===== config.mk =====
export PLATFORM = asap7
export DESIGN_NAME = if_id_buffer
export DESIGN_NICKNAME = d
export VERILOG_FILES = /design/src/rtl/if_id_buffer.sv
export SDC_FILE = /design/constraint.sdc
export NUM_CORES = 1
export LEC_CHECK = 0
export BUFFER_PORTS_ARGS = -buffer_cell BUFx2_ASAP7_75t_R
export CELL_PAD_IN_SITES_DETAIL_PLACEMENT = 2
export CELL_PAD_IN_SITES_GLOBAL_PLACEMENT = 2
export CORE_UTILIZATION = 43
export CORNER = WC
export DETAILED_ROUTE_END_ITERATION = 8
export PLACE_DENSITY_LB_ADDON = 0.12
export SYNTH_ARGS = -nofsm -noshare
export SYNTH_HDL_FRONTEND = slang
export SYNTH_SLANG_ARGS = --single-unit
export TNS_END_PERCENT = 20

===== constraint.sdc =====
# times in ps, capacitances in fF
create_clock -name clk -period 1020 [get_ports clk]
set_clock_uncertainty 10 [all_clocks]
set_input_delay 153 -clock clk [delete_from_list [all_inputs] [get_ports clk]]
set_output_delay 153 -clock clk [all_outputs]
set_load 2 [all_outputs]

===== src/rtl/if_id_buffer.sv =====
// Fetch-to-decode queue: circular FIFO of {instr, pc, pc+4} with valid/ready on both sides.
// A full queue deasserts in_ready, which stalls the PC unit; flush empties the queue.
module if_id_buffer #(
   parameter int unsigned DEPTH     = 2,
   parameter logic [31:0] NOP_INSTR = 32'h0000_0000
) (
   input  logic                         clk,
   input  logic                         ReSet_n,
   input  logic                         in_valid,
   output logic                         in_ready,
   input  logic [31:0]                  in_instr,
   input  logic [31:0]                  in_pc,
   input  logic [31:0]                  in_pc_plus4,
   input  logic                         flush,
   output logic                         out_valid,
   input  logic                         out_ready,
   output logic [31:0]                  out_instr,
   output logic [31:0]                  out_pc,
   output logic [31:0]                  out_pc_plus4,
   output logic [$clog2(DEPTH):0]       count
);

   localparam int unsigned PTR_W = $clog2(DEPTH);
   localparam int unsigned CNT_W = PTR_W + 1;

   logic [31:0]      mem_instr_q    [DEPTH];
   logic [31:0]      mem_pc_q       [DEPTH];
   logic [31:0]      mem_pc_plus4_q [DEPTH];

   logic [PTR_W-1:0] wptr_q, wptr_d;
   logic [PTR_W-1:0] rptr_q, rptr_d;
   logic [CNT_W-1:0] count_q, count_d;
   logic [31:0]      out_instr_q, out_instr_d;
   logic [31:0]      out_pc_q, out_pc_d;
   logic [31:0]      out_pc_plus4_q, out_pc_plus4_d;

   logic             push, pop, push_en, pop_en;

   assign in_ready     = (count_q != CNT_W'(DEPTH));
   assign out_valid    = (count_q != '0);
   assign out_instr    = out_valid ? out_instr_q : NOP_INSTR;
   assign out_pc       = out_pc_q;
   assign out_pc_plus4 = out_pc_plus4_q;
   assign count        = count_q;

   always_comb begin
      push    = in_valid & in_ready;
      pop     = out_valid & out_ready;
      push_en = push & ~flush;
      pop_en  = pop & ~flush;

      wptr_d         = wptr_q;
      rptr_d         = rptr_q;
      count_d        = count_q;
      out_instr_d    = out_instr_q;
      out_pc_d       = out_pc_q;
      out_pc_plus4_d = out_pc_plus4_q;

      if (flush) begin
         wptr_d  = '0;
         rptr_d  = '0;
         count_d = '0;
      end else begin
         if (push_en) wptr_d = wptr_q + 1'b1;
         if (pop_en)  rptr_d = rptr_q + 1'b1;
         if (push_en && !pop_en)      count_d = count_q + 1'b1;
         else if (!push_en && pop_en) count_d = count_q - 1'b1;
      end

      // Head registers track the next-cycle head; the entry being pushed this
      // cycle is not in mem yet, so take it straight from the inputs.
      if (count_d != '0) begin
         if (push_en && (wptr_q == rptr_d)) begin
            out_instr_d    = in_instr;
            out_pc_d       = in_pc;
            out_pc_plus4_d = in_pc_plus4;
         end else begin
            out_instr_d    = mem_instr_q[rptr_d];
            out_pc_d       = mem_pc_q[rptr_d];
            out_pc_plus4_d = mem_pc_plus4_q[rptr_d];
         end
      end
   end

   always_ff @(posedge clk) begin
      if (push_en) begin
         mem_instr_q[wptr_q]    <= in_instr;
         mem_pc_q[wptr_q]       <= in_pc;
         mem_pc_plus4_q[wptr_q] <= in_pc_plus4;
      end
   end

   always_ff @(posedge clk or negedge ReSet_n) begin
      if (!ReSet_n) begin
         wptr_q         <= '0;
         rptr_q         <= '0;
         count_q        <= '0;
         out_instr_q    <= '0;
         out_pc_q       <= '0;
         out_pc_plus4_q <= '0;
      end else begin
         wptr_q         <= wptr_d;
         rptr_q         <= rptr_d;
         count_q        <= count_d;
         out_instr_q    <= out_instr_d;
         out_pc_q       <= out_pc_d;
         out_pc_plus4_q <= out_pc_plus4_d;
      end
   end

endmodule


* Word-level counts from Yosys, hierarchy flattened *
Memories as Yosys holds them, arrays and structs flattened. A register that Yosys moved wholly into a read port is not among the register bits.
Cells that the tools add are included.

word-level totals
  register bits = 4
  memories = 3
  output and inout bits = 100
  logic and storage cells = 36
  bits in writable memories = 192
  input port bits = 101

operators by class
  reduce and logical (&&, ||, !) cells = 10
  equality and inequality tests = 1
  bitwise operators = 5
  multiplexer cells = 10
  add/subtract/negate cells = 4

memory list
  memory          depth  bits a word  read ports  clocked after memory_dff  wr ports  RTL line  text
  mem_instr_q     2      32           1           1                         1         26        logic [31:0] mem_instr_q [DEPTH];
  mem_pc_plus4_q  2      32           1           1                         1         28        logic [31:0] mem_pc_plus4_q [DEPTH];
  mem_pc_q        2      32           1           1                         1         27        logic [31:0] mem_pc_q [DEPTH];

operators by type and width
  operator               count
  $mux W32               1
  $mux W1                6
  $mux W2                3
  $reduce_bool A2 Y1     3
  $logic_not A1 Y1       5
  $and A1 B1 Y1          4
  $add A1 B1 Y1 const B  2
  $add A2 B1 Y2 const B  1
  $logic_and A1 B1 Y1    2
  $ne A2 B2 Y1 const B   1
  $sub A2 B1 Y2 const B  1
  $not A1 Y1             1

* Depth between registers and ports, before layout *
  depth in word-level cells = 9
  depth in mapped cells = 9
  mapped depth without buffers = 5

* Least setup slack after synthesis *
No wires, ideal clock.

  kind = input -> register
  from = input flush
  to = register out_pc_plus4_q[10], in the netlist out_pc_plus4[10] (read register of mem_pc_plus4_q)
  setup time = 34.5 ps
  arrival time = 485.9 ps
  setup slack = 489.6 ps
  required time = 975.5 ps
  path buffers = 4
  cell stages on the path = 9
  cell sequence = BUFx2 INVx1 AND4x1 BUFx3 NOR2x2 BUFx4f BUFx3 AOI211x1 OA33x2

on the way
  longest elaborated chain between the ends = 8
  elaborated cells on any way between the ends = 13
  those cells by class = mux (5); bitwise (3); reduce/logical (5)

ends and longest elaborated chain
  element              RTL line  text
  from (decl)          14        input logic flush,
  $not A1 Y1           49, 50
  $and A1 B1 Y1        49        push_en = push & ~flush;
  $logic_not A1 Y1     67        else if (!push_en && pop_en) count_d = count_q - 1'b1;
  $logic_and A1 B1 Y1  67
  $mux W2              67
  $mux W2              66        if (push_en && !pop_en) count_d = count_q + 1'b1;
  $mux W2              59        if (flush) begin
  $reduce_bool A2 Y1   72        if (count_d != '0) begin
  to (decl)            35        logic [31:0] out_pc_plus4_q, out_pc_plus4_d;

Parallel ways exist; a longest one is shown, timed or not.
A chain may end at the register's enable or synchronous reset.

* Worst setup path in the final report *
  from = register count_q[0], in the netlist count[0]
  to = output out_instr[29]

on the way
  longest elaborated chain between the ends = 2

ends and longest elaborated chain
  element                 RTL line  text
  from (decl)             32        logic [CNT_W-1:0] count_q, count_d;
  from (signal assigned)  104       count_q <= count_d;
  $reduce_bool A2 Y1      40        assign out_valid = (count_q != '0);
  $mux W32                41        assign out_instr = out_valid ? out_instr_q : NOP_INSTR;
  to (decl)               17        output logic [31:0] out_instr,

No other way between the ends.

==> impl_results.md <==
* Clock tree from TritonCTS: done
* Yosys warnings at 1
* Yosys top cell by area: DFFHQNx1
* Cell types occupying the most area after synthesis: DFFHQNx1 (28%), DFFASRHQNx1 (19%), OA21x2 (9.9%), AO21x1 (8.6%), AOI211x1 (8.6%)
* Library cell appearing most often on the critical path: BUFx2
* Antenna Nets Post-Route at 0
* Count of port buffers added during placement at 200
* Headroom to the max-slew limit at between 20 and 25%
* Clock-pin slew of the registers on the worst-case setup and hold paths at 23 ps
* Hold Crit Class: in -> async
* Maximum level of the CTS H-tree at 1
* Die Wd at around 23 um
* Worst Tran Pin Value at 255 ps
* Cell with the largest stage delay on the worst path: DFFASRHQNx1
* Final critical-path share of the clock period at between 60% and 70%
* Core Box Area at 457 um2
* Global-route wire length before repair at 7630 um
* Static leakage at about 2300 nW
* Largest net degree at the start of global routing at 97
* Syn_area_per_cell at between 0.1 and 0.15 um2
* Post-cts sizing count at 0
* Critical-path cell list: NAND2x2 > BUFx2 > AND2x2 > BUFx2
* Y dimension of the die at ~23 um
* Net count of the finished layout at approximately 1700
* Rows at slightly below 80
* Final instance area at about 220 um2
* Pre-Repair DR Iteration Count at 4
* Highest clock rate at 1440 MHz
* Post-synth ARST share at between 30% and 40%
* Final-layout fill cell count at between 2000 and 3000
* Number of hold violations in the final report at 0
* Clk Latency, worst-skew pair at approximately 130 ps
* CTS max path bufs at 3
* Outcome: complete, no violations
* Crit-path max FO at 26
* Yosys top cell area share at roughly 28%
* Number of primary I/O pins at 201
* Hold Buf Count CTS at 0
* Overflow left after global routing at 0
* Routed wire per std cell at about 2.9 um
* Capturing element type of the critical path: primary output
* Post-route insts no fill at approximately 1700
* Worst setup path category: reg -> out
* Aggregate global-route resource usage at approximately a tenth
* Die area at about 550 um2
* Post-Route Setup TNS at 0 ps
* Flip-flop and latch count after synthesis at just under 300
* Placed instance count at between 1500 and 2000
* Cell Area, Synth at slightly below 200 um2
* Most frequently used cell type in the post-synthesis netlist: AO21x1
* Area growth syn-to-layout at 11.8%
* Count of unique library cells instantiated by Yosys at 24
* Launching element type of the critical path: flop
* Worst Hold Margin at ~52 ps
* TritonCTS Sinks at between 200 and 300
* Vias after detailed routing at ~14000
* Max-cap violations at 0
* Endpoint arrival time on the critical path at roughly 530 ps
* Maximum resistive drop on vdd at 0.00206 V
* Crit path largest cell delay at around 130 ps
* Most used flip-flop cell after synthesis: DFFHQNx1
* Power density over the cells at just over 4000 mW/mm2
* Count of buffers added by post-CTS timing repair for setup at 0
* Most common library cells after synthesis: AO21x1 (194), OA21x2 (193), DFFHQNx1 (192)
* Initial cell density of the core at a little over two fifths
* Req. time, crit path at 857 ps
* Half-perimeter wire length of the detailed placement result at 2980 um
* Via count of the first global-routing pass at 13600
* Final Core Density at between 40% and 50%
* Inserted Clock Buffers at 19
* Sequential share of the synthesized area at a little under half
* Initial DRC Count at 358
* Final Max Tran Viols at 0
* Total routed wirelength at 4970 um
* CTS Root Cell: BUFx8
* Final setup violating endpoints at 0
* Post-route DRC at 0
* Area post-placement at roughly 210 um2
* Synthesized netlist cell count at 1361
* Setup repair after global routing missed its margin: no
* GP Congestion at 0.531
* Count of inserted antenna diode cells at 0
* Number of vias per cell after detailed routing at just over 8
* Post-route minimum period at slightly below 700 ps
* Fraction of layout cells with a size suffix above 1 at a little under two fifths
-- cells in the final DEF (no fill, tap or decap), types with 4 or more instances in the layout --
cell type,instances
BUFx2,207
AO21x1,194
OA21x2,193
DFFHQNx1,192
INVx1,102
DFFASRHQNx1,100
TIEHIx1,100
NOR2x1,98
AOI211x1,97
NAND2x1,97
OA33x2,96
AND2x2,39
BUFx16f,16
BUFx5,14
BUFx8,6
BUFx3,5
BUFx6f,4
-- metal layers --
metal  wire (um)  GRT usage (%)  up-vias  share of wire, %
M7             0              0        -                 0
M6             0              0        0                 0
M5           149           2.23        0               3.0
M4           330           1.90      157               6.6
M3          2440           22.3      699                49
M2          2050           25.2     8152                41
M1             -              -     5141                 -
-- through the flow --
step	worst slack, ps	power [mW]
3_5_place_dp	299	0.705
6_report	328	0.901
5_1_grt	298	0.931
4_1_cts	317	0.906
2_1_floorplan	490	0.644
3_3_place_gp	305	0.701
-- worst max-delay path, delay by kind of cell (launching register included) --
kind                   cells  cell delay [ps]
and+or+nand+nor            2              126
DFF                        1              130
buffers and inverters      2              137
-- state kept, by name (all words and copies together), names as in the netlist --
name and flops:
rptr_q 1, mem_instr_q 64, out_pc 32, count 2, mem_pc_plus4_q 64, out_instr_q 32
mem_pc_q 64, wptr_q 1, out_pc_plus4 32
-- cell type report --
class                   count  area [um2]  share of cell area, %
clock buffers              29        6.82                   3.08
clock inverters             3       0.554                  0.250
inverters                 104        4.58                   2.06
multi-input cells         825        89.6                   40.4
flip-flops and latches    292        93.9                   42.3
well taps                 158        4.61                   2.08
tie cells                 100        4.37                   1.97
repair buffers            226        17.5                   7.89
-- where the power goes --
part | leakage (nW) | switching [mW] | internal (mW)
sequential | 878 | 0.0423 | 0.387
clock | 148 | 0.0948 | 0.109
combinational | 1270 | 0.122 | 0.144
-- final timing paths --
path                            cells past startpoint  slack, ps                      endpoint                         start
worst max-delay path                                4        328                 out_instr[29]            count[0]$_DFF_PN0_
worst min-delay path                                1         52        out_pc[22]$_DFFE_PN0P_                       ReSet_n
worst max register to register                      6        355        out_pc[24]$_DFFE_PN0P_            count[0]$_DFF_PN0_
worst min register to register                      2         92  mem_instr_q[0][15]$_DFFE_PP_  mem_instr_q[0][15]$_DFFE_PP_
max in group asynchronous                           2        742        out_pc[25]$_DFFE_PN0P_                       ReSet_n
min in group clk                                    2         54   mem_instr_q[1][9]$_DFFE_PP_                   in_instr[9]
-- kinds of logic after synthesis --
| family | count (synthesis) | share of synthesized area, % |
|---|---|---|
| AO/OA/AOI/OAI | 585 | 34.4 |
| AND/OR/NAND/NOR | 238 | 10.6 |
| flip-flops | 292 | 47.3 |
| other | 1 | 0.0220 |
| buffers and inverters | 243 | 7.52 |
| XOR/XNOR | 2 | 0.162 |
(Power assumes the default switching activity.)
